This run uses the IHP SG13G2 PDK with a modified .lib file. The gates' delay, capacitance and power values were changed, so the results differ from those of the original IHP SG13G2. The other PDK files (.lef, .gds, wire RC) are unchanged.

[config.mk]
export PLATFORM = ihp-sg13g2
export DESIGN_NAME = oned_idct_flat
export DESIGN_NICKNAME = d
export VERILOG_FILES = /design/src/rtl/oned_idct_if.sv /design/src/rtl/oned_idct.sv /design/src/flat_wrapper.sv
export SDC_FILE = /design/constraint.sdc
export NUM_CORES = 2
export LEC_CHECK = 0
export BUFFER_PORTS_ARGS = -buffer_cell sg13g2_buf_1
export CORE_MARGIN = 25
export CORE_UTILIZATION = 55
export CTS_CLUSTER_SIZE = 5
export DETAILED_ROUTE_END_ITERATION = 6
export LIB_FILES = /design/modified/sg13g2_stdcell_typ_1p20V_25C.lib
export PLACE_DENSITY = 0.74
export SYNTH_ARGS = -nofsm -noshare
export SYNTH_HDL_FRONTEND = slang
export SYNTH_SLANG_ARGS = --single-unit
[constraint.sdc]
create_clock -name clk -period 12.4 [get_ports clk]
set_input_delay 0.62 -clock clk [delete_from_list [all_inputs] [get_ports clk]]
set_output_delay 0.62 -clock clk [all_outputs]
set_load 0.01 [all_outputs]
[src/rtl/oned_idct_if.sv]
// Vector bundle for oned_idct: enable, eight coefficients in, eight samples out.
interface oned_idct_if #(
  parameter int IN_W  = 10,
  parameter int OUT_W = 10
);
  logic                    en;
  logic                    in_valid;
  logic signed [IN_W-1:0]  d0, d1, d2, d3, d4, d5, d6, d7;
  logic                    out_valid;
  logic signed [OUT_W-1:0] xo0, xo1, xo2, xo3, xo4, xo5, xo6, xo7;

  modport master (
    output en, in_valid, d0, d1, d2, d3, d4, d5, d6, d7,
    input  out_valid, xo0, xo1, xo2, xo3, xo4, xo5, xo6, xo7
  );

  modport slave (
    input  en, in_valid, d0, d1, d2, d3, d4, d5, d6, d7,
    output out_valid, xo0, xo1, xo2, xo3, xo4, xo5, xo6, xo7
  );
endinterface

[src/rtl/oned_idct.sv]
// 8-point 1-D inverse DCT, 3-stage pipeline: input register, even/odd partial
// sums with constant multiplies, then butterfly with round-half-up and saturation.
module oned_idct #(
  parameter int IN_W      = 10,
  parameter int OUT_W     = 10,
  parameter int COEF_FRAC = 8
) (
  input logic        clk,
  input logic        rst,
  oned_idct_if.slave bus
);
  localparam int W = IN_W + 11;
  typedef logic signed [W-1:0] acc_t;

  // Cosine magnitudes in Q8, indexed by folded angle m = ((2n+1)k mod 16).
  localparam int C1 = 126;
  localparam int C2 = 118;
  localparam int C3 = 106;
  localparam int C4 = 91;
  localparam int C5 = 71;
  localparam int C6 = 49;
  localparam int C7 = 25;
  localparam int CDC = 91;

  // Signed coefficients for output n (0..3); output 7-n reuses them with odd terms negated.
  localparam int EV2 [4] = '{ C2,  C6, -C6, -C2};
  localparam int EV4 [4] = '{ C4, -C4, -C4,  C4};
  localparam int EV6 [4] = '{ C6, -C2,  C2, -C6};
  localparam int OD1 [4] = '{ C1,  C3,  C5,  C7};
  localparam int OD3 [4] = '{ C3, -C7, -C1, -C5};
  localparam int OD5 [4] = '{ C5, -C1,  C7,  C3};
  localparam int OD7 [4] = '{ C7, -C5,  C3, -C1};

  localparam acc_t RND    = acc_t'(1 << (COEF_FRAC - 1));
  localparam acc_t SAT_HI = acc_t'((1 << (OUT_W - 1)) - 1);
  localparam acc_t SAT_LO = acc_t'(-(1 << (OUT_W - 1)));

  function automatic logic signed [OUT_W-1:0] round_sat(input acc_t v);
    acc_t r;
    r = (v + RND) >>> COEF_FRAC;
    if (r > SAT_HI) begin
      r = SAT_HI;
    end else if (r < SAT_LO) begin
      r = SAT_LO;
    end
    return r[OUT_W-1:0];
  endfunction

  logic signed [IN_W-1:0]  din     [8];
  logic signed [IN_W-1:0]  s1_d    [8];
  logic                    s1_v;
  acc_t                    dx      [8];
  acc_t                    even_c  [4];
  acc_t                    odd_c   [4];
  acc_t                    s2_e    [4];
  acc_t                    s2_o    [4];
  logic                    s2_v;
  logic signed [OUT_W-1:0] xo_c    [8];
  logic signed [OUT_W-1:0] s3_x    [8];
  logic                    s3_v;

  always_comb begin
    din[0] = bus.d0;
    din[1] = bus.d1;
    din[2] = bus.d2;
    din[3] = bus.d3;
    din[4] = bus.d4;
    din[5] = bus.d5;
    din[6] = bus.d6;
    din[7] = bus.d7;
  end

  // Stage 1: input capture
  always_ff @(posedge clk) begin
    if (rst) begin
      s1_v <= 1'b0;
      for (int unsigned k = 0; k < 8; k++) s1_d[k] <= '0;
    end else if (bus.en) begin
      s1_v <= bus.in_valid;
      for (int unsigned k = 0; k < 8; k++) s1_d[k] <= din[k];
    end
  end

  // Stage 2: even/odd partial sums
  always_comb begin
    for (int unsigned k = 0; k < 8; k++) dx[k] = acc_t'(s1_d[k]);
    for (int unsigned n = 0; n < 4; n++) begin
      even_c[n] = dx[0] * acc_t'(CDC)
                + dx[2] * acc_t'(EV2[n])
                + dx[4] * acc_t'(EV4[n])
                + dx[6] * acc_t'(EV6[n]);
      odd_c[n]  = dx[1] * acc_t'(OD1[n])
                + dx[3] * acc_t'(OD3[n])
                + dx[5] * acc_t'(OD5[n])
                + dx[7] * acc_t'(OD7[n]);
    end
  end

  always_ff @(posedge clk) begin
    if (rst) begin
      s2_v <= 1'b0;
      for (int unsigned n = 0; n < 4; n++) begin
        s2_e[n] <= '0;
        s2_o[n] <= '0;
      end
    end else if (bus.en) begin
      s2_v <= s1_v;
      for (int unsigned n = 0; n < 4; n++) begin
        s2_e[n] <= even_c[n];
        s2_o[n] <= odd_c[n];
      end
    end
  end

  // Stage 3: butterfly, round, saturate
  always_comb begin
    for (int unsigned n = 0; n < 4; n++) begin
      xo_c[n]     = round_sat(s2_e[n] + s2_o[n]);
      xo_c[7 - n] = round_sat(s2_e[n] - s2_o[n]);
    end
  end

  always_ff @(posedge clk) begin
    if (rst) begin
      s3_v <= 1'b0;
      for (int unsigned n = 0; n < 8; n++) s3_x[n] <= '0;
    end else if (bus.en) begin
      s3_v <= s2_v;
      for (int unsigned n = 0; n < 8; n++) s3_x[n] <= xo_c[n];
    end
  end

  assign bus.out_valid = s3_v;
  assign bus.xo0 = s3_x[0];
  assign bus.xo1 = s3_x[1];
  assign bus.xo2 = s3_x[2];
  assign bus.xo3 = s3_x[3];
  assign bus.xo4 = s3_x[4];
  assign bus.xo5 = s3_x[5];
  assign bus.xo6 = s3_x[6];
  assign bus.xo7 = s3_x[7];
endmodule

[src/flat_wrapper.sv]
// flat-port wrapper written by rule: the top's interface ports become plain ports
module oned_idct_flat 
#(
  parameter int IN_W      = 10,
  parameter int OUT_W     = 10,
  parameter int COEF_FRAC = 8
)
  (clk, rst, bus_en, bus_in_valid, bus_d0, bus_d1, bus_d2, bus_d3, bus_d4, bus_d5, bus_d6, bus_d7, bus_out_valid, bus_xo0, bus_xo1, bus_xo2, bus_xo3, bus_xo4, bus_xo5, bus_xo6, bus_xo7);
  oned_idct_if #(.IN_W(IN_W), .OUT_W(OUT_W)) bus_i ();
  input logic clk;
  input logic rst;
  input wire logic [$bits(bus_i.en)-1:0] bus_en;
  input wire logic [$bits(bus_i.in_valid)-1:0] bus_in_valid;
  input wire logic [$bits(bus_i.d0)-1:0] bus_d0;
  input wire logic [$bits(bus_i.d1)-1:0] bus_d1;
  input wire logic [$bits(bus_i.d2)-1:0] bus_d2;
  input wire logic [$bits(bus_i.d3)-1:0] bus_d3;
  input wire logic [$bits(bus_i.d4)-1:0] bus_d4;
  input wire logic [$bits(bus_i.d5)-1:0] bus_d5;
  input wire logic [$bits(bus_i.d6)-1:0] bus_d6;
  input wire logic [$bits(bus_i.d7)-1:0] bus_d7;
  output wire logic [$bits(bus_i.out_valid)-1:0] bus_out_valid;
  output wire logic [$bits(bus_i.xo0)-1:0] bus_xo0;
  output wire logic [$bits(bus_i.xo1)-1:0] bus_xo1;
  output wire logic [$bits(bus_i.xo2)-1:0] bus_xo2;
  output wire logic [$bits(bus_i.xo3)-1:0] bus_xo3;
  output wire logic [$bits(bus_i.xo4)-1:0] bus_xo4;
  output wire logic [$bits(bus_i.xo5)-1:0] bus_xo5;
  output wire logic [$bits(bus_i.xo6)-1:0] bus_xo6;
  output wire logic [$bits(bus_i.xo7)-1:0] bus_xo7;
  assign bus_i.en = bus_en;
  assign bus_i.in_valid = bus_in_valid;
  assign bus_i.d0 = bus_d0;
  assign bus_i.d1 = bus_d1;
  assign bus_i.d2 = bus_d2;
  assign bus_i.d3 = bus_d3;
  assign bus_i.d4 = bus_d4;
  assign bus_i.d5 = bus_d5;
  assign bus_i.d6 = bus_d6;
  assign bus_i.d7 = bus_d7;
  assign bus_out_valid = bus_i.out_valid;
  assign bus_xo0 = bus_i.xo0;
  assign bus_xo1 = bus_i.xo1;
  assign bus_xo2 = bus_i.xo2;
  assign bus_xo3 = bus_i.xo3;
  assign bus_xo4 = bus_i.xo4;
  assign bus_xo5 = bus_i.xo5;
  assign bus_xo6 = bus_i.xo6;
  assign bus_xo7 = bus_i.xo7;
  oned_idct #(.IN_W(IN_W), .OUT_W(OUT_W), .COEF_FRAC(COEF_FRAC)) u_core (.clk(clk), .rst(rst), .bus(bus_i));
endmodule
[ihp-sg13g2_excerpts/config.mk]
# From ihp-sg13g2/config.mk (excerpt)
# The design's config.mk overrides what is set with ?=.
export DONT_USE_CELLS += \
sg13g2_lgcp_1 \
sg13g2_sighold \
sg13g2_slgcp_1 \
sg13g2_dfrbp_2
export CORE_MARGIN ?= 17.5
export PLACE_DENSITY ?= 0.65
export MIN_ROUTING_LAYER    ?= Metal2
export MAX_ROUTING_LAYER    ?= Metal5
[ihp-sg13g2_excerpts/tech.lef]
# From ihp-sg13g2/lef/sg13g2_tech.lef (excerpt)
LAYER Metal1
  TYPE ROUTING ;
  DIRECTION HORIZONTAL ;
  PITCH 0.42 ;
  WIDTH 0.16 ;
END Metal1
LAYER Metal2
  TYPE ROUTING ;
  DIRECTION VERTICAL ;
  PITCH 0.48 ;
  WIDTH 0.20 ;
END Metal2
LAYER Metal3
  TYPE ROUTING ;
  DIRECTION HORIZONTAL ;
  PITCH 0.42 ;
  WIDTH 0.20 ;
END Metal3
LAYER Metal4
  TYPE ROUTING ;
  DIRECTION VERTICAL ;
  PITCH 0.48 ;
  WIDTH 0.20 ;
END Metal4
LAYER Metal5
  TYPE ROUTING ;
  DIRECTION HORIZONTAL ;
  PITCH 0.42 ;
  WIDTH 0.20 ;
END Metal5
# From ihp-sg13g2/lef/sg13g2_stdcell.lef (excerpt)
SITE CoreSite
  CLASS CORE ;
  SIZE 0.48 BY 3.78 ;
END CoreSite
[ihp-sg13g2_excerpts/setRC.tcl]
# From ihp-sg13g2/setRC.tcl (excerpt)
# Resistance in kohm and capacitance in pF, per um of wire. Final timing uses extracted values instead.
set_layer_rc -layer Metal2 -resistance 2.53519E-03 -capacitance 1.69121E-04
set_layer_rc -layer Metal3 -resistance 1.54329E-03 -capacitance 1.82832E-04
set_layer_rc -layer Metal4 -resistance 6.31424E-04 -capacitance 1.66454E-04
set_layer_rc -layer Metal5 -resistance 6.84051E-04 -capacitance 8.57431E-05
set_wire_rc -signal -resistance 2.07259E-03 -capacitance 1.73072E-04
set_wire_rc -clock -resistance 2.48603E-03 -capacitance 1.44812E-04
[ihp-sg13g2_excerpts/modified/cells.lib]
/* modified .lib (not the original values) */
/* Excerpt of the modified library that the flow read. It holds, for a selection of cell families,
   the type with the most total area after synthesis. It also covers part of the worst setup path
   after layout. Some of that path's arcs have their delay table, with only the index points near
   the path's slews and loads. Further tables are examples, with their first few index points only.
   Everything else is left out. */
/* /design/modified/sg13g2_stdcell_typ_1p20V_25C.lib (modified) */
library (sg13g2_stdcell_typ_1p20V_25C) {
  delay_model : table_lookup;
  capacitive_load_unit (1,pf);
  leakage_power_unit : "1pW";
  time_unit : "1ns";
  voltage_unit : "1V";
  nom_voltage : 1.2;
  power_lut_template (POWER_7x7ds1) {
    variable_1 : input_transition_time;
    variable_2 : total_output_net_capacitance;
  }
  lu_table_template (TIMING_DELAY_7x7ds1) {
    variable_1 : input_net_transition;
    variable_2 : total_output_net_capacitance;
  }
  power_lut_template (passive_POWER_7x1ds1) {
    variable_1 : input_transition_time;
  }
  cell (sg13g2_a21oi_1) {
    area : 9.072;
    cell_leakage_power : 145.386;
    pin (Y) {
      direction : "output";
      function : "!((A1*A2)+B1)";
      max_capacitance : 0.3;
      timing () {
        related_pin : "A2";
        timing_sense : negative_unate;
        timing_type : combinational;
        cell_fall (TIMING_DELAY_7x7ds1) {
          index_1 ("0.0186, 0.0966, 0.174, 0.3294");
          index_2 ("0.001, 0.0234, 0.039");
          values ( \
            "0.0424146, 0.134096, 0.196185", \
            "0.0703494, 0.170316, 0.23292", \
            "0.0887122, 0.201685, 0.26681", \
            "0.114252, 0.253419, 0.326109" \
          );
        }
      }
    }
    pin (A1) {
      direction : "input";
      capacitance : 0.00325503;
    }
    pin (A2) {
      direction : "input";
      capacitance : 0.00329345;
    }
    pin (B1) {
      direction : "input";
      capacitance : 0.00310855;
    }
  }
  cell (sg13g2_and2_1) {
    area : 9.072;
    cell_leakage_power : 195.406;
    pin (X) {
      direction : "output";
      function : "(A*B)";
      max_capacitance : 0.3;
      timing () {
        related_pin : "A";
        timing_sense : positive_unate;
        timing_type : combinational;
        cell_rise (TIMING_DELAY_7x7ds1) {
          index_1 ("0.0186, 0.0966");
          index_2 ("0.001, 0.0234");
          values ( \
            "0.11801, 0.240446", \
            "0.175307, 0.299476" \
          );
        }
      }
    }
    pin (A) {
      direction : "input";
      capacitance : 0.00322905;
    }
    pin (B) {
      direction : "input";
      capacitance : 0.00322087;
    }
  }
  cell (sg13g2_buf_1) {
    area : 7.2576;
    cell_leakage_power : 95.9758;
    pin (X) {
      direction : "output";
      function : "A";
      max_capacitance : 0.3;
      timing () {
        related_pin : "A";
        timing_sense : positive_unate;
        timing_type : combinational;
        cell_rise (TIMING_DELAY_7x7ds1) {
          index_1 ("0.174, 0.3294");
          index_2 ("0.001, 0.0234, 0.039, 0.0648, 0.108");
          values ( \
            "0.181629, 0.298863, 0.3751, 0.500988, 0.711291", \
            "0.232589, 0.354732, 0.430825, 0.556145, 0.766201" \
          );
        }
      }
    }
    pin (A) {
      direction : "input";
      capacitance : 0.00203705;
    }
  }
  cell (sg13g2_dfrbpq_1) {
    area : 48.9888;
    cell_leakage_power : 387.992;
    pin (Q) {
      direction : "output";
      function : "IQ";
      max_capacitance : 0.3;
      timing () {
        related_pin : "CLK";
        timing_sense : non_unate;
        timing_type : rising_edge;
        cell_rise (TIMING_DELAY_7x7ds1) {
          index_1 ("0.0186, 0.0966, 0.174");
          index_2 ("0.0234, 0.039, 0.0648, 0.108");
          values ( \
            "0.343412, 0.410552, 0.52195, 0.70724", \
            "0.402538, 0.469858, 0.580701, 0.766114", \
            "0.442138, 0.50944, 0.620267, 0.805622" \
          );
        }
      }
    }
    pin (CLK) {
      direction : "input";
      capacitance : 0.00351749;
      internal_power () {
        rise_power (passive_POWER_7x1ds1) {
          index_1 ("0.0186, 0.0966, 0.174");
          values ( \
            "0.0107154, 0.0103407, 0.0103663" \
          );
        }
      }
    }
    pin (D) {
      direction : "input";
      capacitance : 0.00180292;
    }
    pin (RESET_B) {
      direction : "input";
      capacitance : 0.00646006;
    }
    ff (IQ,IQN) {
      clear : "RESET_B'";
      clocked_on : "CLK";
      next_state : "D";
    }
  }
  cell (sg13g2_inv_1) {
    area : 5.4432;
    cell_leakage_power : 74.3438;
    pin (Y) {
      direction : "output";
      function : "!(A)";
      max_capacitance : 0.3;
      timing () {
        related_pin : "A";
        timing_sense : negative_unate;
        timing_type : combinational;
        cell_rise (TIMING_DELAY_7x7ds1) {
          index_1 ("0.0186, 0.0966");
          index_2 ("0.001, 0.0234");
          values ( \
            "0.0265285, 0.109517", \
            "0.0513851, 0.164319" \
          );
        }
      }
    }
    pin (A) {
      direction : "input";
      capacitance : 0.0029248;
    }
  }
  cell (sg13g2_mux2_1) {
    area : 18.144;
    cell_leakage_power : 204.461;
    pin (X) {
      direction : "output";
      function : "(!S*A0)+(S*A1)";
      max_capacitance : 0.3;
      timing () {
        related_pin : "A0";
        timing_sense : positive_unate;
        timing_type : combinational;
        cell_rise (TIMING_DELAY_7x7ds1) {
          index_1 ("0.0186, 0.0966");
          index_2 ("0.001, 0.0234, 0.039");
          values ( \
            "0.0824283, 0.156109, 0.202423", \
            "0.119481, 0.193509, 0.239924" \
          );
        }
      }
    }
    pin (A0) {
      direction : "input";
      capacitance : 0.00314202;
    }
    pin (A1) {
      direction : "input";
      capacitance : 0.00325961;
    }
    pin (S) {
      direction : "input";
      capacitance : 0.00570685;
    }
  }
  cell (sg13g2_nand2_1) {
    area : 7.2576;
    cell_leakage_power : 65.8089;
    pin (Y) {
      direction : "output";
      function : "!(A*B)";
      max_capacitance : 0.3;
    }
    pin (A) {
      direction : "input";
      capacitance : 0.0024819;
    }
    pin (B) {
      direction : "input";
      capacitance : 0.00256118;
    }
  }
  cell (sg13g2_nand3_1) {
    area : 9.072;
    pin (Y) {
      direction : "output";
      function : "!(A*B*C)";
      max_capacitance : 0.3;
      timing () {
        related_pin : "A";
        timing_sense : negative_unate;
        timing_type : combinational;
        cell_fall (TIMING_DELAY_7x7ds1) {
          index_1 ("0.0186, 0.0966");
          index_2 ("0.0234, 0.039");
          values ( \
            "0.286586, 0.434557", \
            "0.345159, 0.493972" \
          );
        }
      }
    }
    pin (A) {
      direction : "input";
      capacitance : 0.0024766;
    }
    pin (B) {
      direction : "input";
      capacitance : 0.00258816;
    }
    pin (C) {
      direction : "input";
      capacitance : 0.00256209;
    }
  }
  cell (sg13g2_nor2_1) {
    area : 7.2576;
    cell_leakage_power : 68.8265;
    pin (Y) {
      direction : "output";
      function : "!(A+B)";
      max_capacitance : 0.3;
    }
    pin (A) {
      direction : "input";
      capacitance : 0.00288865;
    }
    pin (B) {
      direction : "input";
      capacitance : 0.00277311;
    }
  }
  cell (sg13g2_nor2b_1) {
    area : 9.072;
    pin (Y) {
      direction : "output";
      function : "!(A+!B_N)";
      max_capacitance : 0.3;
      timing () {
        related_pin : "B_N";
        timing_sense : positive_unate;
        timing_type : combinational;
        cell_rise (TIMING_DELAY_7x7ds1) {
          index_1 ("0.3294, 0.6408");
          index_2 ("0.0234, 0.039");
          values ( \
            "0.295997, 0.38805", \
            "0.342038, 0.433716" \
          );
        }
      }
    }
    pin (A) {
      direction : "input";
      capacitance : 0.00277731;
    }
    pin (B_N) {
      direction : "input";
      capacitance : 0.00215263;
    }
  }
  cell (sg13g2_o21ai_1) {
    area : 9.072;
    cell_leakage_power : 177.296;
    pin (Y) {
      direction : "output";
      function : "!((A1+A2)*B1)";
      max_capacitance : 0.3;
      timing () {
        related_pin : "A2";
        timing_sense : negative_unate;
        timing_type : combinational;
        cell_rise (TIMING_DELAY_7x7ds1) {
          index_1 ("0.0186, 0.0966");
          index_2 ("0.001, 0.0234, 0.039");
          values ( \
            "0.0584838, 0.216364, 0.323736", \
            "0.0878974, 0.251992, 0.359716" \
          );
        }
      }
      internal_power () {
        related_pin : "B1";
        rise_power (POWER_7x7ds1) {
          index_1 ("0.0186, 0.0966, 0.174");
          index_2 ("0.001, 0.0234");
          values ( \
            "0.00107021, 0.00139475", \
            "0.000973288, 0.00124559", \
            "0.00106699, 0.00115418" \
          );
        }
      }
    }
    pin (A1) {
      direction : "input";
      capacitance : 0.00380985;
    }
    pin (A2) {
      direction : "input";
      capacitance : 0.00377488;
    }
    pin (B1) {
      direction : "input";
      capacitance : 0.00362688;
    }
  }
  cell (sg13g2_or2_1) {
    area : 9.072;
    cell_leakage_power : 91.916;
    pin (X) {
      direction : "output";
      function : "(A+B)";
      max_capacitance : 0.3;
      timing () {
        related_pin : "A";
        timing_sense : positive_unate;
        timing_type : combinational;
        cell_rise (TIMING_DELAY_7x7ds1) {
          index_1 ("0.0186, 0.0966, 0.174");
          index_2 ("0.001, 0.0234, 0.039");
          values ( \
            "0.0755314, 0.163937, 0.222137", \
            "0.125331, 0.214438, 0.272709", \
            "0.157446, 0.247718, 0.305934" \
          );
        }
      }
    }
    pin (A) {
      direction : "input";
      capacitance : 0.00303656;
    }
    pin (B) {
      direction : "input";
      capacitance : 0.00282546;
    }
  }
  cell (sg13g2_tiehi) {
    area : 7.2576;
    cell_leakage_power : 76.6473;
    pin (L_HI) {
      direction : "output";
      function : "1";
    }
  }
  cell (sg13g2_xnor2_1) {
    area : 14.5152;
    cell_leakage_power : 247.354;
    pin (Y) {
      direction : "output";
      function : "!(A^B)";
      max_capacitance : 0.3;
      timing () {
        related_pin : "B";
        timing_sense : non_unate;
        timing_type : combinational;
        cell_rise (TIMING_DELAY_7x7ds1) {
          index_1 ("0.0966, 0.174, 0.3294");
          index_2 ("0.0234, 0.039");
          values ( \
            "0.289739, 0.410758", \
            "0.335666, 0.457984", \
            "0.416067, 0.549676" \
          );
        }
      }
      internal_power () {
        related_pin : "B";
        rise_power (POWER_7x7ds1) {
          index_1 ("0.0186, 0.0966");
          index_2 ("0.001, 0.0234, 0.039");
          values ( \
            "0.00517053, 0.00514904, 0.00503173", \
            "0.00495136, 0.00505383, 0.00502893" \
          );
        }
      }
    }
    pin (A) {
      direction : "input";
      capacitance : 0.00494718;
    }
    pin (B) {
      direction : "input";
      capacitance : 0.00447771;
    }
  }
}
# results with the modified .lib
# ---- Yosys cells after proc, flatten, opt, wreduce, memory -nomap -nowiden
# Memory sizes are Yosys's and may differ from the RTL's.
# Cells that the tools add are included.
dict set report totals {
  regBits 3
  mem_bits_rw 328
  inputBits 84
  output_inout_bits 81
  n_memories 4
}
# name words width rd rd_ports_with_merged_regs write_ports line_no
set mem_list {}
lappend mem_list {u_core.s2_e 4 21 4 0 4 oned_idct.sv:55} ;# acc_t s2_e [4];
lappend mem_list {u_core.s2_o 4 21 4 0 4 oned_idct.sv:56} ;# acc_t s2_o [4];
lappend mem_list {u_core.s1_d 8 10 8 0 8 oned_idct.sv:50} ;# logic signed [IN_W-1:0] s1_d [8];
lappend mem_list {u_core.s3_x 8 10 8 0 8 oned_idct.sv:59} ;# logic signed [OUT_W-1:0] s3_x [8];
dict set report op_classes {
  n_addsub 40
  multipliers 27
  n_lt_le_gt_ge 16
  mux 45
  n_bitwise 24
}
# operator count
set ops {}
lappend ops {{$add A21 B21 Y21} 28}
lappend ops {{$mux W10} 32}
lappend ops {{$mul A10 B7 Y17 const B} 16}
lappend ops {{$add A21 B9 Y21 const B} 8}
lappend ops {{$mux W21} 8}
lappend ops {{$mul A10 B8 Y18 const B} 7}
lappend ops {{$gt A13 B10 Y1 const B} 8}
lappend ops {{$lt A13 B10 Y1 const B} 8}
lappend ops {{$sub A21 B21 Y21} 4}
lappend ops {{$mul A10 B6 Y16 const B} 4}
lappend ops {{$or A1 B1 Y1} 24}
lappend ops {{$mux W1} 5}

# ---- Logic depth before layout (Yosys ltp)
# An unclocked memory read counts as a cell.
dict set report depth {
  ltp_word 7
  depth_mapped 38
}

# ---- Worst setup path after synthesis
# No wires, ideal clock.
dict set report synth_timing {
  path_kind {flip-flop to flip-flop}
  startpoint {memory u_core.s1_d[4][4], in the netlist u_core.s1_d[1][4]}
  endpoint {memory u_core.s2_e[0][80] (netlist name)}
  setup_time_ns 0.185
  arrival_ns 5.829
  slack_ns 6.387
  stages_incl_launch_ff 37
  n_path_buf 11
  period_less_slack_ns 6.013
  path_cell_list {dfrbpq_1 -> buf_16 -> xnor2_1 -> buf_8 -> xor2_1 -> xor2_1 -> a21o_1 -> buf_4 -> or3_1 -> nand3_1 -> buf_4 -> and3_2 -> a221oi_1 -> buf_8 -> xnor2_1 -> buf_8 -> xor2_1 -> xnor2_1 -> nand3_1 -> buf_4 -> a221oi_1 -> or4_1 -> nand3_1 -> buf_4 -> or2_1 -> nor2b_2 -> o21ai_1 -> buf_8 -> nor2b_2 -> buf_8 -> nand2b_2 -> nand3_1 -> nand4_1 -> buf_4 -> o21ai_1 -> nand2_2 -> a21o_1}
}
# item line_no
set synth_lines {}
lappend synth_lines {{start: declaration} oned_idct.sv:50}
lappend synth_lines {{end: declaration} oned_idct.sv:55}

# ---- Cells and area after synthesis, for the excerpt's cell types
# lib_cell count area_um2
set synth_cells_by_type {}
lappend synth_cells_by_type {xnor2_1 1380 20031.0}
lappend synth_cells_by_type {dfrbpq_1 313 15333.5}
lappend synth_cells_by_type {o21ai_1 1319 11966.0}
lappend synth_cells_by_type {a21oi_1 1111 10079.0}
lappend synth_cells_by_type {nor2_1 1349 9790.5}
lappend synth_cells_by_type {nand2_1 1321 9587.3}
lappend synth_cells_by_type {buf_1 957 6945.5}
lappend synth_cells_by_type {nor2b_1 297 2694.4}
lappend synth_cells_by_type {nand3_1 284 2576.4}
lappend synth_cells_by_type {and2_1 245 2222.6}
lappend synth_cells_by_type {inv_1 400 2177.3}
lappend synth_cells_by_type {mux2_1 112 2032.1}
lappend synth_cells_by_type {or2_1 185 1678.3}
lappend synth_cells_by_type {tiehi 1 7.3}
lappend synth_cells_by_type {{types not in the excerpt (26)} 2872 35509.4}
lappend synth_cells_by_type {total 12146 132630.6}

# ---- Worst setup path after layout, arc by arc
# With extracted wires. A load is pins plus wire; the timer also models wire resistance, so a delay can differ from the table's value at that load.
dict set report layout_launch {
  path_kind {flip-flop to flip-flop}
  launch_clk_at_ns 0.6464
}
# lib_cell pins edge_in_out input_wire_delay_ns input_slew_ns load_cap_pF arc_delay_ns
set layout_path_arcs {}
lappend layout_path_arcs {dfrbpq_1 {CLK -> Q} {rise -> rise} 0.0000 0.0406 0.0394 0.4282}
lappend layout_path_arcs {buf_1 {A -> X} {rise -> rise} 0.0012 0.2551 0.0386 0.4017}
lappend layout_path_arcs {buf_1 {A -> X} {rise -> rise} 0.0003 0.2852 0.0322 0.3817}
lappend layout_path_arcs {buf_1 {A -> X} {rise -> rise} 0.0004 0.2416 0.0272 0.3417}
lappend layout_path_arcs {buf_1 {A -> X} {rise -> rise} 0.0003 0.2064 0.0333 0.3586}
lappend layout_path_arcs {buf_1 {A -> X} {rise -> rise} 0.0004 0.2484 0.0495 0.4520}
lappend layout_path_arcs {nor2b_1 {B_N -> Y} {rise -> rise} 0.0001 0.3617 0.0272 0.3229}
lappend layout_path_arcs {nor2_1 {B -> Y} {rise -> fall} 0.0003 0.2540 0.0416 0.2425}
lappend layout_path_arcs {xnor2_1 {A -> Y} {fall -> rise} 0.0006 0.1781 0.0239 0.3357}
lappend layout_path_arcs {xor2_1 {A -> X} {rise -> rise} 0.0002 0.3338 0.0074 0.2798}
lappend layout_path_arcs {xnor2_1 {B -> Y} {rise -> rise} 0.0001 0.1545 0.0321 0.3917}
lappend layout_path_arcs {xnor2_1 {A -> Y} {rise -> rise} 0.0010 0.3920 0.0052 0.2384}
lappend layout_path_arcs {{[... 6 more ...]} n/a n/a n/a n/a n/a n/a}
lappend layout_path_arcs {nand3_1 {A -> Y} {rise -> fall} 0.0000 0.0904 0.0292 0.3952}
lappend layout_path_arcs {o21ai_1 {B1 -> Y} {fall -> rise} 0.0005 0.4067 0.0029 0.1012}
lappend layout_path_arcs {nand3_1 {C -> Y} {rise -> fall} 0.0000 0.0842 0.0054 0.1693}
lappend layout_path_arcs {a221oi_1 {B2 -> Y} {fall -> rise} 0.0000 0.1127 0.0242 0.3396}
lappend layout_path_arcs {nand2b_1 {A_N -> Y} {rise -> rise} 0.0002 0.3510 0.0059 0.2450}
lappend layout_path_arcs {a21oi_1 {A2 -> Y} {rise -> fall} 0.0001 0.0804 0.0064 0.0882}
lappend layout_path_arcs {a21oi_2 {B1 -> Y} {fall -> rise} 0.0000 0.0591 0.0218 0.1144}
lappend layout_path_arcs {a21oi_1 {A1 -> Y} {rise -> fall} 0.0002 0.1236 0.0041 0.0880}
lappend layout_path_arcs {o21ai_1 {A2 -> Y} {fall -> rise} 0.0000 0.0590 0.0152 0.1754}
lappend layout_path_arcs {a21oi_1 {A2 -> Y} {rise -> fall} 0.0002 0.1800 0.0049 0.1096}
lappend layout_path_arcs {xnor2_1 {B -> Y} {fall -> fall} 0.0000 0.0638 0.0053 0.1448}
lappend layout_path_arcs {o21ai_1 {A2 -> Y} {fall -> rise} 0.0000 0.0786 0.0031 0.0967}
dict set report layout_capture {
  arrival_ns 8.5150
  required_ns 12.8257
  slack_ns 4.3107
}

# results with the modified .lib
==> run_results.csv <==
group,metric,value,unit
run_status,status,"finished with violations",
run_status,violations,"fanout limit",
clock_network,root_buffer,"buf_16",
global_route,grt_pass1_wl,530000,um
yosys,ys.flop_type,"dfrbpq_1",
yosys,syn_area_per_cell,10.9,um^2
sta,whs,0.223,ns
clock_network,cts_htree_levels,4,
setup_path,r2r-start,"u_core.s1_d[1][2]",
sta,finalClockSkew,0.0494,ns
sta,fmax,0.124,GHz
sta,fin_crit,8.09,ns
sta,max_slew_margin,0.645,
floorplan,die_x,541,um
floorplan,core_area,239000,um^2
floorplan,start_util,0.555,
floorplan,ios,165,
detailed_routing,drt-pass1-iter-count,5,
power_and_ir_drop,powerDensity,77.1,nW/um^2
detailed_routing,vias_per_cell,6.99,
detailed_routing,wl_per_cell,29.7,um
power_and_ir_drop,peakVddDrop,5.19,mV
global_route,antenna_found_initial,0,
floorplan,dieArea,293000,um^2
clock_network,clock_sinks,313,
setup_path,worst_setup_path_start_kind,"flop",
yosys,synth_seq_cells,313,
setup_path,reg2reg_to,"u_core.s2_e[0][38]",
setup_path,worstPathRequired,12.83,ns
setup_path,cp-end-kind,"flop",
cells_and_area,layout.nets,12065,
floorplan,rows,129,
yosys,synth_area,133000,um^2
setup_path,critPathMaxStageDelay,0.45,ns
cells_and_area,antenna_cells,0,
detailed_routing,ant_nets,0,
detailed_routing,drcViolationCount,0,
global_route,gr-total-overflow,0,
clock_network,clock_latency,0.67,ns
setup_path,reg2reg_depth,29,
placement,port_buffers,164,
setup_path,cp.arrival,8.51,ns
hold_path,holdCritPathClass,"primary input to flop",
setup_path,cp_common_cell,"xnor2_1",
detailed_routing,drt-initial-drc-count,8001,
cells_and_area,fillCellCount,14376,
yosys,synth_warnings,1,
global_route,grt_max_degree,17,
setup_path,endpoint,"u_core.s2_e[0][38]",
clock_network,cts_resized,0,
setup_path,crit_fanout,8,
sta,drv_fanout,1,
setup_path,rrSetupSlack,4.31,ns
setup_path,slowest_stage,"buf_1",
yosys,ys_seq_area_frac,0.116,
setup_path,crit_start,"u_core.s1_d[1][2]",
floorplan,taps,0,
clock_network,postCtsSetupBuffers,0,
setup_path,path_class,"flop to flop",
sta,period_share,0.652,
clock_network,cts_hold_buf,0,
cells_and_area,area_growth,-1.84,%
cells_and_area,drive_above_1_share,0.00893,
sta,slew_violations,0,
global_route,grt_pass1_vias,75636,
floorplan,chipHeight,541,um
detailed_routing,routed_wl,356000,um
clock_network,clk_path_buf_depth,3,
sta,finalSetupViolations,0,
global_route,grt_use_total,0.149,
clock_network,cts_tree,"built",
yosys,synthCells,12146,
sta,finalSetupTns,0,ns
flow_run,cap_viol_max_count,0,
clock_network,numCtsBuffers,80,
placement,gp_congestion,0.582,
clock_network,clk_pin_slew_worst_paths,0.04,ns
sta,hold_viol,0,
sta,worst_pin_slew,0.891,ns
power_and_ir_drop,total_leakage_power,9.23,uW
sta,rsz0062_at_grt,"false",
detailed_routing,vias,83742,
yosys,synthDistinctLibCells,40,
placement,hpwl,297000,um
==> cell usage after synthesis (46+ instances only) <==
library cell	number	area [um^2]
a22oi_1	341	3700
nand2_1	1321	9590
a21oi_1	1111	10100
nor2_1	1349	9790
nor3_1	278	2520
nand3b_1	46	584
a221oi_1	277	4020
nand2b_1	317	2880
xor2_1	362	5250
buf_1	957	6950
dfrbpq_1	313	15300
nor4_1	61	664
nand4_1	71	773
or2_1	185	1680
or3_1	59	749
nor2b_1	297	2690
xnor2_1	1380	20000
inv_1	400	2180
buf_4	181	2630
buf_2	356	3230
and2_1	245	2220
nand3_1	284	2580
buf_8	118	2780
mux2_1	112	2030
a21o_1	267	3390
o21ai_1	1319	12000
==> state kept, by name, indices dropped and copies added, names as in the netlist <==
register,cells
u_core.s1_v,1
u_core.s2_o,76
u_core.s2_e,74
u_core.s2_v,1
u_core.s3_x,80
u_core.s1_d,80
u_core.bus.out_valid,1
==> where the power goes <==
| part | switching, uW | total, uW | internal, uW |
|---|---|---|---|
| clock | 457 | 1280 | 817 |
| sequential | 183 | 1870 | 1680 |
| combinational | 4900 | 6890 | 1990 |
==> worst max-delay path, delay by kind of cell (launching register included) <==
kind | cells | cell delay, ns
xor+xnor | 7 | 2.07
simple gates | 8 | 2.19
flops | 1 | 0.43
compound gates | 9 | 1.23
buf+inv | 5 | 1.93
==> cells in the final DEF (no fill, tap or decap), types with 2 or more instances in the layout <==
| cell | count |
|---|---|
| xnor2_1 | 1380 |
| nor2_1 | 1349 |
| nand2_1 | 1321 |
| o21ai_1 | 1319 |
| a21oi_1 | 1111 |
| buf_1 | 1065 |
| inv_1 | 400 |
| xor2_1 | 362 |
| a22oi_1 | 341 |
| nand2b_1 | 317 |
| dfrbpq_1 | 313 |
| tiehi | 313 |
| nor2b_1 | 297 |
| nand3_1 | 284 |
| nor3_1 | 278 |
| a221oi_1 | 277 |
| a21o_1 | 267 |
| and2_1 | 245 |
| or2_1 | 185 |
| mux2_1 | 112 |
| buf_16 | 81 |
| nand4_1 | 71 |
| nor4_1 | 61 |
| or3_1 | 59 |
| nand3b_1 | 46 |
| and3_1 | 43 |
| and4_1 | 30 |
| or4_1 | 24 |
| inv_2 | 6 |
| nand2_2 | 5 |
| mux4_1 | 4 |
| a21oi_2 | 4 |
| nor3_2 | 3 |
| nand2b_2 | 3 |
| nor2b_2 | 2 |
==> layout make-up <==
type | count | area, um^2 | area share
Clock buffer | 82 | 3700 | 0.0284
Inverter | 406 | 2220 | 0.0171
Multi-Input combinational cell | 9802 | 99000 | 0.760
Sequential cell | 313 | 15300 | 0.118
Tie cell | 313 | 2270 | 0.0174
Timing Repair Buffer | 1065 | 7730 | 0.0594
==> metal layers <==
metal   routed length (um)  vias up  global-route usage  share of wire
Metal5                3890        -             0.00377          0.011
Metal4               40500      218              0.0219           0.11
Metal3              156000     5338               0.237           0.44
Metal2              155000    38394               0.346           0.44
Metal1                   -    39792                   -              -
==> how the worst min path moves through the flow <==
stage	start	to	slack (ns)	cells after the start
6_report	bus_d2[2]	u_core.s1_d[0][22]	0.22	3
5_1_grt	bus_d1[7]	u_core.s1_d[0][17]	0.04	3
4_1_cts	bus_d1[6]	u_core.s1_d[0][16]	0.07	3
3_5_place_dp	u_core.s2_o[0][14]	u_core.s2_o[0][14]	0.43	2
3_3_place_gp	u_core.s3_x[0][9]	u_core.s3_x[0][9]	0.42	1
2_1_floorplan	u_core.s2_v	u_core.bus.out_valid	0.41	2
==> stage by stage <==
step	worst slack, ns	area (um^2)	util	instances	power, uW
6_report	4.31	130000	0.544	11981	10000
5_1_grt	3.72	130000	0.544	11981	10800
4_1_cts	4.54	130000	0.544	11981	9920
3_5_place_dp	4.65	127000	0.529	11899	8600
3_3_place_gp	4.93	127000	0.529	11899	8370
2_1_floorplan	6.39	135000	-	12458	6840
==> logic make-up (layout without fill, tap and decap cells) <==
| family | count (synthesis) | after routing | share of synthesized area |
|---|---|---|---|
| buffers and inverters | 2030 | 1553 | 0.138 |
| XOR/XNOR | 1742 | 1742 | 0.191 |
| flip-flops | 313 | 313 | 0.116 |
| other | 1 | 313 | 0.0000547 |
| multiplexers | 116 | 116 | 0.0165 |
| AND/OR/NAND/NOR | 4625 | 4625 | 0.288 |
| AO/OA/AOI/OAI | 3319 | 3319 | 0.250 |
Note: power is estimated with default switching activity, not from simulation.
